==> config.mk <==
export PLATFORM = ihp-sg13g2
export DESIGN_NAME = pll_lock_supervisor
export DESIGN_NICKNAME = d
export VERILOG_FILES = /design/src/rtl/pll_sup_pkg.sv /design/src/rtl/sync_bit.sv /design/src/rtl/pll_lock_supervisor.sv
export SDC_FILE = /design/constraint.sdc
export NUM_CORES = 1
export LEC_CHECK = 0
export BUFFER_PORTS_ARGS = -buffer_cell sg13g2_buf_2
export CAP_MARGIN = 10
export CORE_UTILIZATION = 55
export CTS_BUF_LIST = sg13g2_buf_4
export DETAILED_ROUTE_END_ITERATION = 10
export PLACE_DENSITY = 0.74
export SYNTH_ARGS = -nofsm -noshare
export SYNTH_HDL_FRONTEND = slang
export SYNTH_SLANG_ARGS = --single-unit
==> constraint.sdc <==
create_clock -name clock -period 1.9 [get_ports clock]
set_input_delay 0.19 -clock clock [delete_from_list [all_inputs] [get_ports clock]]
set_output_delay 0.19 -clock clock [all_outputs]
set_load 0.01 [all_outputs]
==> src/rtl/pll_sup_pkg.sv <==
// ----------------------------------------------------------------------------
// pll_sup_pkg
//
// Shared definitions for the PLL lock supervisor:
//   - pll_state_e   : FSM state encodings (3-bit; codes 5..7 unused/illegal)
//   - StatusCntWidth: width of the saturating status counters
//   - sat_inc()     : saturating increment for the status counters
//   - max_u()       : helper used to size the shared down-counter
// ----------------------------------------------------------------------------
package pll_sup_pkg;

    typedef enum logic [2:0] {
        ST_PLL_RESET = 3'd0,
        ST_WAIT_LOCK = 3'd1,
        ST_STABILIZE = 3'd2,
        ST_HOLD      = 3'd3,
        ST_RUN       = 3'd4
    } pll_state_e;

    localparam int unsigned StatusCntWidth = 8;

    // Holds at all-ones instead of wrapping.
    function automatic logic [StatusCntWidth-1:0] sat_inc(
        input logic [StatusCntWidth-1:0] v
    );
        return (&v) ? v : v + 1'b1;
    endfunction

    function automatic int unsigned max_u(input int unsigned a, input int unsigned b);
        return (a > b) ? a : b;
    endfunction

endpackage

==> src/rtl/sync_bit.sv <==
// ----------------------------------------------------------------------------
// sync_bit
//
// N-stage flip-flop synchronizer for a single asynchronous bit.
//
// Parameters:
//   Stages : number of flops in the chain (>= 2)
// Ports:
//   clk_i  : destination clock
//   rst_ni : asynchronous active-low reset, clears every stage to 0
//   d_i    : asynchronous input bit
//   q_o    : synchronized output (last stage)
// ----------------------------------------------------------------------------
module sync_bit #(
    parameter int unsigned Stages = 2
) (
    input  logic clk_i,
    input  logic rst_ni,
    input  logic d_i,
    output logic q_o
);

    logic [Stages-1:0] sync_q;

    always_ff @(posedge clk_i or negedge rst_ni) begin
        if (!rst_ni) begin
            sync_q <= '0;
        end else begin
            sync_q <= {sync_q[Stages-2:0], d_i};
        end
    end

    assign q_o = sync_q[Stages-1];

endmodule

==> src/rtl/pll_lock_supervisor.sv <==
// ----------------------------------------------------------------------------
// pll_lock_supervisor
//
// Consumes the PLL lock flag and drives the PLL reset. Synchronizes the lock
// flag, re-pulses the PLL reset when lock does not arrive within a timeout,
// holds the design reset until lock has been stable, and re-asserts the
// design reset on loss of lock while running.
//
// Parameters:
//   SYNC_STAGES         : synchronizer depth on pll_locked (>= 2)
//   LOCK_STABLE_CYCLES  : consecutive lock cycles needed in STABILIZE (>= 1)
//   RESET_HOLD_CYCLES   : extra cycles sys_reset stays high in HOLD (>= 1)
//   LOCK_TIMEOUT_CYCLES : WAIT_LOCK cycles before the PLL is reset again (>= 1)
//   PLL_RST_CYCLES      : width of the pll_rst pulse (>= 1)
// Ports:
//   clock           : free-running reference clock
//   reset_n         : asynchronous active-low reset
//   pll_locked      : PLL lock flag, asynchronous to clock
//   pll_rst         : PLL reset request, active high
//   sys_reset       : design reset, active high (low only in RUN)
//   ready           : high only in RUN
//   state           : current FSM state encoding
//   lost_lock_count : lock drops seen in RUN, saturating at 255
//   timeout_count   : WAIT_LOCK timeouts, saturating at 255
// ----------------------------------------------------------------------------
module pll_lock_supervisor
    import pll_sup_pkg::*;
#(
    parameter int unsigned SYNC_STAGES         = 2,
    parameter int unsigned LOCK_STABLE_CYCLES  = 1024,
    parameter int unsigned RESET_HOLD_CYCLES   = 16,
    parameter int unsigned LOCK_TIMEOUT_CYCLES = 1048576,
    parameter int unsigned PLL_RST_CYCLES      = 8
) (
    input  logic                      clock,
    input  logic                      reset_n,
    input  logic                      pll_locked,
    output logic                      pll_rst,
    output logic                      sys_reset,
    output logic                      ready,
    output logic [2:0]                state,
    output logic [StatusCntWidth-1:0] lost_lock_count,
    output logic [StatusCntWidth-1:0] timeout_count
);

    // One down-counter shared by all timed states, wide enough for the
    // largest reload value (largest parameter minus one).
    localparam int unsigned CntMax   = max_u(max_u(LOCK_STABLE_CYCLES, RESET_HOLD_CYCLES),
                                             max_u(LOCK_TIMEOUT_CYCLES, PLL_RST_CYCLES));
    localparam int unsigned CntWidth = (CntMax > 1) ? $clog2(CntMax) : 1;

    localparam logic [CntWidth-1:0] RstLoad     = CntWidth'(PLL_RST_CYCLES - 1);
    localparam logic [CntWidth-1:0] TimeoutLoad = CntWidth'(LOCK_TIMEOUT_CYCLES - 1);
    localparam logic [CntWidth-1:0] StableLoad  = CntWidth'(LOCK_STABLE_CYCLES - 1);
    localparam logic [CntWidth-1:0] HoldLoad    = CntWidth'(RESET_HOLD_CYCLES - 1);

    logic                      lock_s;
    pll_state_e                state_q, state_d;
    logic [CntWidth-1:0]       cnt_q, cnt_d, cnt_load;
    logic [StatusCntWidth-1:0] lost_q, lost_d;
    logic [StatusCntWidth-1:0] timeout_q, timeout_d;
    logic                      lost_inc, timeout_inc;
    logic                      pll_rst_q, pll_rst_d;
    logic                      sys_reset_q, sys_reset_d;
    logic                      ready_q, ready_d;

    // ------------------------------------------------------------------
    // Lock synchronizer
    // ------------------------------------------------------------------
    sync_bit #(
        .Stages (SYNC_STAGES)
    ) u_lock_sync (
        .clk_i  (clock),
        .rst_ni (reset_n),
        .d_i    (pll_locked),
        .q_o    (lock_s)
    );

    // ------------------------------------------------------------------
    // State register, shared counter, status counters, registered outputs
    // ------------------------------------------------------------------
    always_ff @(posedge clock or negedge reset_n) begin
        if (!reset_n) begin
            state_q     <= ST_PLL_RESET;
            cnt_q       <= RstLoad;
            lost_q      <= '0;
            timeout_q   <= '0;
            pll_rst_q   <= 1'b1;
            sys_reset_q <= 1'b1;
            ready_q     <= 1'b0;
        end else begin
            state_q     <= state_d;
            cnt_q       <= cnt_d;
            lost_q      <= lost_d;
            timeout_q   <= timeout_d;
            pll_rst_q   <= pll_rst_d;
            sys_reset_q <= sys_reset_d;
            ready_q     <= ready_d;
        end
    end

    // ------------------------------------------------------------------
    // Next-state logic
    // ------------------------------------------------------------------
    always_comb begin
        state_d     = state_q;
        lost_inc    = 1'b0;
        timeout_inc = 1'b0;
        case (state_q)
            ST_PLL_RESET: begin
                if (cnt_q == '0) state_d = ST_WAIT_LOCK;
            end
            ST_WAIT_LOCK: begin
                // Lock takes priority over an expiring timeout.
                if (lock_s) begin
                    state_d = ST_STABILIZE;
                end else if (cnt_q == '0) begin
                    state_d     = ST_PLL_RESET;
                    timeout_inc = 1'b1;
                end
            end
            ST_STABILIZE: begin
                if (!lock_s)          state_d = ST_WAIT_LOCK;
                else if (cnt_q == '0) state_d = ST_HOLD;
            end
            ST_HOLD: begin
                if (!lock_s)          state_d = ST_WAIT_LOCK;
                else if (cnt_q == '0) state_d = ST_RUN;
            end
            ST_RUN: begin
                if (!lock_s) begin
                    state_d  = ST_WAIT_LOCK;
                    lost_inc = 1'b1;
                end
            end
            default: state_d = ST_PLL_RESET;
        endcase
    end

    // Reload value for the state being entered.
    always_comb begin
        cnt_load = '0;
        case (state_d)
            ST_PLL_RESET: cnt_load = RstLoad;
            ST_WAIT_LOCK: cnt_load = TimeoutLoad;
            ST_STABILIZE: cnt_load = StableLoad;
            ST_HOLD:      cnt_load = HoldLoad;
            default:      cnt_load = '0;
        endcase
    end

    // No state ever transitions to itself, so any change of state is an
    // entry and reloads the counter; otherwise count down and stop at zero.
    always_comb begin
        cnt_d = cnt_q;
        if (state_d != state_q) begin
            cnt_d = cnt_load;
        end else if (cnt_q != '0) begin
            cnt_d = cnt_q - 1'b1;
        end
    end

    always_comb begin
        lost_d    = lost_inc    ? sat_inc(lost_q)    : lost_q;
        timeout_d = timeout_inc ? sat_inc(timeout_q) : timeout_q;
    end

    // ------------------------------------------------------------------
    // Output decode from the next state, so outputs move with state
    // ------------------------------------------------------------------
    always_comb begin
        pll_rst_d   = (state_d == ST_PLL_RESET);
        ready_d     = (state_d == ST_RUN);
        sys_reset_d = (state_d != ST_RUN);
    end

    assign pll_rst         = pll_rst_q;
    assign sys_reset       = sys_reset_q;
    assign ready           = ready_q;
    assign state           = state_q;
    assign lost_lock_count = lost_q;
    assign timeout_count   = timeout_q;

endmodule
==> reports/qor.csv, run 1 <==
metric,value,unit
outcome,completed,
path_clk_slew,0.04,ns
hp-class,in -> reg,
synth-seq-cells,43,
wl_per_cell,23.15,um
ys_types,29,
cp_top_family,simple AND/OR/NAND/NOR gates,
rsz0062_at_grt,no,
ys_warn_count,1,
cp-start-kind,flop,
numCtsBuffers,9,
slowest_stage,and4_1,
finalCritPeriodShare,0.8833,
cp_data_arrival_time,1.78,ns
cts_tree,built,
maxCapViolCount,0,
maxSlewViolCount,0,
path_cells,nand3_1 -> nor4_2 -> and4_1 -> nand4_1 -> nor3_1 -> xnor2_1,
start_util,0.5759,
totalWireLength,7847,um
postRouteAntennaNets,0,
timing.hold.ws,0.04875,ns
cts-resized-gates,0,
die_y,125.6,um
holdPathEnd,u_lock_sync.sync_q[0],
area_growth,9.357,%
holdBufCountCts,0,
antennaDiodeCount,0,
synth_ff_type,dfrbpq_1,
wl_metal3,3638,um
gp_congestion,0.4760,
powerDensity,484.8,nW/um^2
synth_area_leaders,"dfrbpq_1, o21ai_1, xnor2_1",
worst_slew_pin_slew,0.3314,ns
place_inst,325,
worstSkewPairLatency,0.23,ns
hold_viol,0,
drv_fanout,0,
stdcell_count,339,
post-route-drc-count,0,
clock_sinks,43,
rows,23,
tns,0,ns
peakVddDrop,0.007369,V
boundaryPins,25,
placed_area,4783,sq um
n_tap_cell,0,
finalClockSkew,0.007255,ns
worstPathRequired,2.00,ns
r2r_start,cnt_q[0],
antenna_found_initial,0,
drt_iter0_drc,152,
ys_top_cells_by_count,"dfrbpq_1, o21ai_1, nor2_1, nand2_1",
setup_viol,0,
wl_metal4,158,um
place_hpwl,5982,um
yosysTopAreaCellShare,0.4663,
cts_root_buffer,buf_4,
yosysTopAreaCell,dfrbpq_1,
critPathLaunch,cnt_q[0],
reg2reg_depth,6,
gr-usage-all-layers,0.07341,
wl_metal2,4050,um
hp-start,pll_locked,
vias_per_cell,6.504,
nNetsFinal,339,
synthesis.nets,295,
grt_max_degree,9,
core,7845,sq um
cpPeakStageDelay,0.31,ns
worstPathMaxFanout,7,
grt_overflow,0,
drive_gt1_frac,0.1062,
min_delay_path_depth,1,
synth.avg_cell_area,15.47,sq um
finalCriticalPeriod,1.678,ns
max_freq,595.8,MHz
num_vias,2205,
final_area,4941,sq um
drt_first_pass_iters,4,
relSlewSlack,0.8678,
path_buf_inv,0,
port_buffers,24,
cp-end-kind,flop,
clk_path_buf_depth,2,
grt_pass1_wl,13010,um
ys_seq_area_frac,0.4663,
htree_levels,3,
leakage,203.9,nW
dieArea,15780,sq um
grt_pass1_vias,2227,
postCtsSetupRepairBufs,0,
syn_inst,292,
ff2ff_setup_slack,0.22,ns
synthesis.area,4518,sq um
worst_r2r_endpoint,timeout_count[4],
die_width,125.6,um
yosys.cell_count.top_type,dfrbpq_1,
path_class,reg -> reg,
==> flip-flops by register name (all words and copies together), names as in the netlist <==
register and flops:
u_lock_sync.sync_q 2, sys_reset 1, lost_lock_count 8, ready 1, pll_rst 1, state 2
timeout_count 8, cnt_q 20
==> cell type report <==
| class | count | area [sq um] |
|---|---|---|
| Inverter | 15 | 81.65 |
| Timing Repair Buffer | 48 | 391.9 |
| Multi-Input combinational cell | 219 | 2203 |
| Fill cell | 406 | 2905 |
| Clock inverter | 5 | 27.22 |
| Clock buffer | 9 | 130.6 |
| Sequential cell | 43 | 2107 |
==> report_power, final <==
| part | total (mW) | internal (mW) | switching [mW] |
|---|---|---|---|
| Clock | 0.387 | 0.182 | 0.205 |
| Sequential | 1.52 | 1.42 | 0.0966 |
| Combinational | 0.491 | 0.202 | 0.289 |
==> metrics by stage <==
step	util	setup WS [ns]	power, mW
2_1_floorplan	-	0.4173	1.890
3_3_place_gp	0.6096	0.2846	2.005
3_5_place_dp	0.6096	0.2323	2.011
4_1_cts	0.6297	0.2137	2.397
5_1_grt	0.6297	0.02327	2.520
6_report	0.6297	0.2217	2.395
==> worst max path at each step <==
| stage | endpoint | slack, ns | depth (start not counted) |
|---|---|---|---|
| after global routing | timeout_count[4] | 0.02 | 6 |
| after CTS | timeout_count[4] | 0.21 | 6 |
| after global placement | timeout_count[4] | 0.28 | 6 |
| after detailed placement | timeout_count[2] | 0.23 | 6 |
| after floorplan | timeout_count[2] | 0.42 | 7 |
| final | timeout_count[4] | 0.22 | 6 |
==> cells in the final DEF (no fill, tap or decap) <==
cell type | Yosys | layout
nand4_1 | 9 | 9
nor2_1 | 28 | 28
nand3b_1 | 1 | 1
xor2_1 | 6 | 6
buf_2 | 1 | 24
a221oi_1 | 6 | 6
nand2_1 | 25 | 25
and3_1 | 3 | 3
nor3_1 | 15 | 15
and4_1 | 1 | 1
nand2b_1 | 5 | 5
or4_1 | 1 | 1
mux2_1 | 4 | 4
dfrbpq_1 | 43 | 43
inv_1 | 15 | 20
nand3_1 | 15 | 15
buf_1 | 13 | 24
and2_1 | 4 | 4
xnor2_1 | 16 | 16
nor4_2 | 3 | 3
a21oi_1 | 16 | 16
nor4_1 | 7 | 7
or2_1 | 3 | 3
nor2b_1 | 7 | 7
a21o_1 | 5 | 5
a22oi_1 | 5 | 5
o21ai_1 | 33 | 33
or3_1 | 1 | 1
buf_4 | 0 | 9
==> layer usage <==
| layer | part of all wire | global-route usage | up-vias |
|---|---|---|---|
| Metal1 | - | - | 1152 |
| Metal4 | 0.020 | 0 | 0 |
| Metal3 | 0.46 | 0.1207 | 44 |
| Metal2 | 0.52 | 0.1799 | 1009 |
| Metal5 | 0 | 0 | - |
==> kinds of logic after synthesis <==
logic type | share of synthesized area
DFF | 0.4663
and+or+nand+nor | 0.2570
AOI/OAI and AO/OA | 0.1437
buffers and inverters | 0.04619
xor gates and xnor gates | 0.07069
muxes | 0.01606
No activity file was read; power rests on OpenSTA's default activity.
==> run 2, diff against run 1 <==
--- a/config.mk
+++ b/config.mk
@@ -11,6 +11,7 @@
 export CTS_BUF_LIST = sg13g2_buf_4
 export DETAILED_ROUTE_END_ITERATION = 10
 export PLACE_DENSITY = 0.74
+export RECOVER_POWER = 25
 export SYNTH_ARGS = -nofsm -noshare
 export SYNTH_HDL_FRONTEND = slang
 export SYNTH_SLANG_ARGS = --single-unit
==> reports/qor.csv, run 2 (synthesis results as in run 1) <==
metric,value,unit
outcome,completed,
cp-end-kind,flop,
grt_overflow,0,
place_inst,325,
grt_pass1_wl,13010,um
cts_root_buffer,buf_4,
boundaryPins,25,
post-route-drc-count,0,
worst_slew_pin_slew,0.3314,ns
largest-register,cnt_q,
rsz0062_at_grt,no,
dieArea,15780,sq um
postCtsSetupRepairBufs,0,
cp_data_arrival_time,1.78,ns
wl_per_cell,23.15,um
r2r_start,cnt_q[0],
leakage,203.8,nW
gr-usage-metal3,0.1207,
worst_r2r_endpoint,timeout_count[4],
core,7845,sq um
gr-usage-all-layers,0.07341,
max_freq,595.8,MHz
die_y,125.6,um
grt_max_degree,9,
gp_congestion,0.4760,
worstPathMaxFanout,7,
clk_path_buf_depth,2,
place_hpwl,5982,um
finalCriticalPeriod,1.678,ns
path_class,reg -> reg,
n_tap_cell,0,
drv_fanout,0,
area_growth,9.317,%
largest_reg_flops,20,
rows,23,
maxCapViolCount,0,
nFillCells,406,
numCtsBuffers,9,
htree_levels,3,
peakVddDrop,0.007371,V
tns,0,ns
drive_gt1_frac,0.1032,
worstSkewPairLatency,0.23,ns
reg2reg_depth,6,
holdPathEnd,u_lock_sync.sync_q[0],
port_buffers,24,
holdBufCountCts,0,
powerDensity,484.8,nW/um^2
die_width,125.6,um
postRouteAntennaNets,0,
clock_sinks,43,
stdcell_count,339,
grt_pass1_vias,2227,
drt_first_pass_iters,4,
layout_commonest_cell,dfrbpq_1,
nNetsFinal,339,
worstPathRequired,2.00,ns
start_util,0.5759,
min_delay_path_depth,1,
grt.busiest_layer,Metal2,
cp-start-kind,flop,
path_clk_slew,0.04,ns
timing.hold.ws,0.04875,ns
hp-start,pll_locked,
ff2ff_setup_slack,0.22,ns
layout_common_cells,"dfrbpq_1, o21ai_1, nor2_1, nand2_1, buf_1",
antenna_found_initial,0,
cts-resized-gates,0,
totalWireLength,7847,um
vias_per_cell,6.501,
num_vias,2204,
finalCritPeriodShare,0.8833,
setup_viol,0,
finalClockSkew,0.007255,ns
hold_viol,0,
antennaDiodeCount,0,
hp-class,in -> reg,
relSlewSlack,0.8678,
cts_tree,built,
gr-usage-metal4,0,
drt_iter0_drc,151,
grt_use_metal2,0.1799,
maxSlewViolCount,0,
## run 2: metal layers
| metal | vias up | routed length [um] |
|---|---|---|
| Metal5 | - | 0 |
| Metal4 | 0 | 151 |
| Metal3 | 42 | 3641 |
| Metal2 | 1010 | 4054 |
| Metal1 | 1152 | - |
## run 2: worst max path at each step
stage                                  end  depth (start not counted)      from  slack (ns)
after floorplan           timeout_count[2]                          7  cnt_q[0]        0.42
after global placement    timeout_count[4]                          6  cnt_q[0]        0.28
after detailed placement  timeout_count[2]                          6  cnt_q[0]        0.23
after CTS                 timeout_count[4]                          6  cnt_q[0]        0.21
after global routing      timeout_count[4]                          6  cnt_q[0]        0.02
final                     timeout_count[4]                          6  cnt_q[0]        0.22
## run 2: critical path, stage by stage (launching register included)
cell and delay, ns:
dfrbpq_1 0.24, nand3_1 0.22, nor4_2 0.20, and4_1 0.31, nand4_1 0.29, nor3_1 0.17, xnor2_1 0.13
## run 2: through the flow
stage | instance area (sq um) | setup WS (ns) | power [mW] | util
global route | 4939 | 0.02327 | 2.520 | 0.6295
detailed placement | 4783 | 0.2323 | 2.011 | 0.6096
finish | 4939 | 0.2217 | 2.395 | 0.6295
CTS | 4941 | 0.2137 | 2.397 | 0.6297
global placement | 4783 | 0.2846 | 2.005 | 0.6096
floorplan | 4518 | 0.4173 | 1.890 | -
## run 2: report_power, final
group	switching, mW	internal, mW
Sequential	0.0966	1.42
Clock	0.205	0.182
Combinational	0.288	0.202
## run 2: layout make-up
cell class	instances	area, sq um	area share
multi-input cells	219	2203	0.4460
flip-flops and latches	43	2107	0.4265
repair buffers	48	390.1	0.07899
clock buffers	9	130.6	0.02645
inverters	15	81.65	0.01653
clock inverters	5	27.22	0.005511
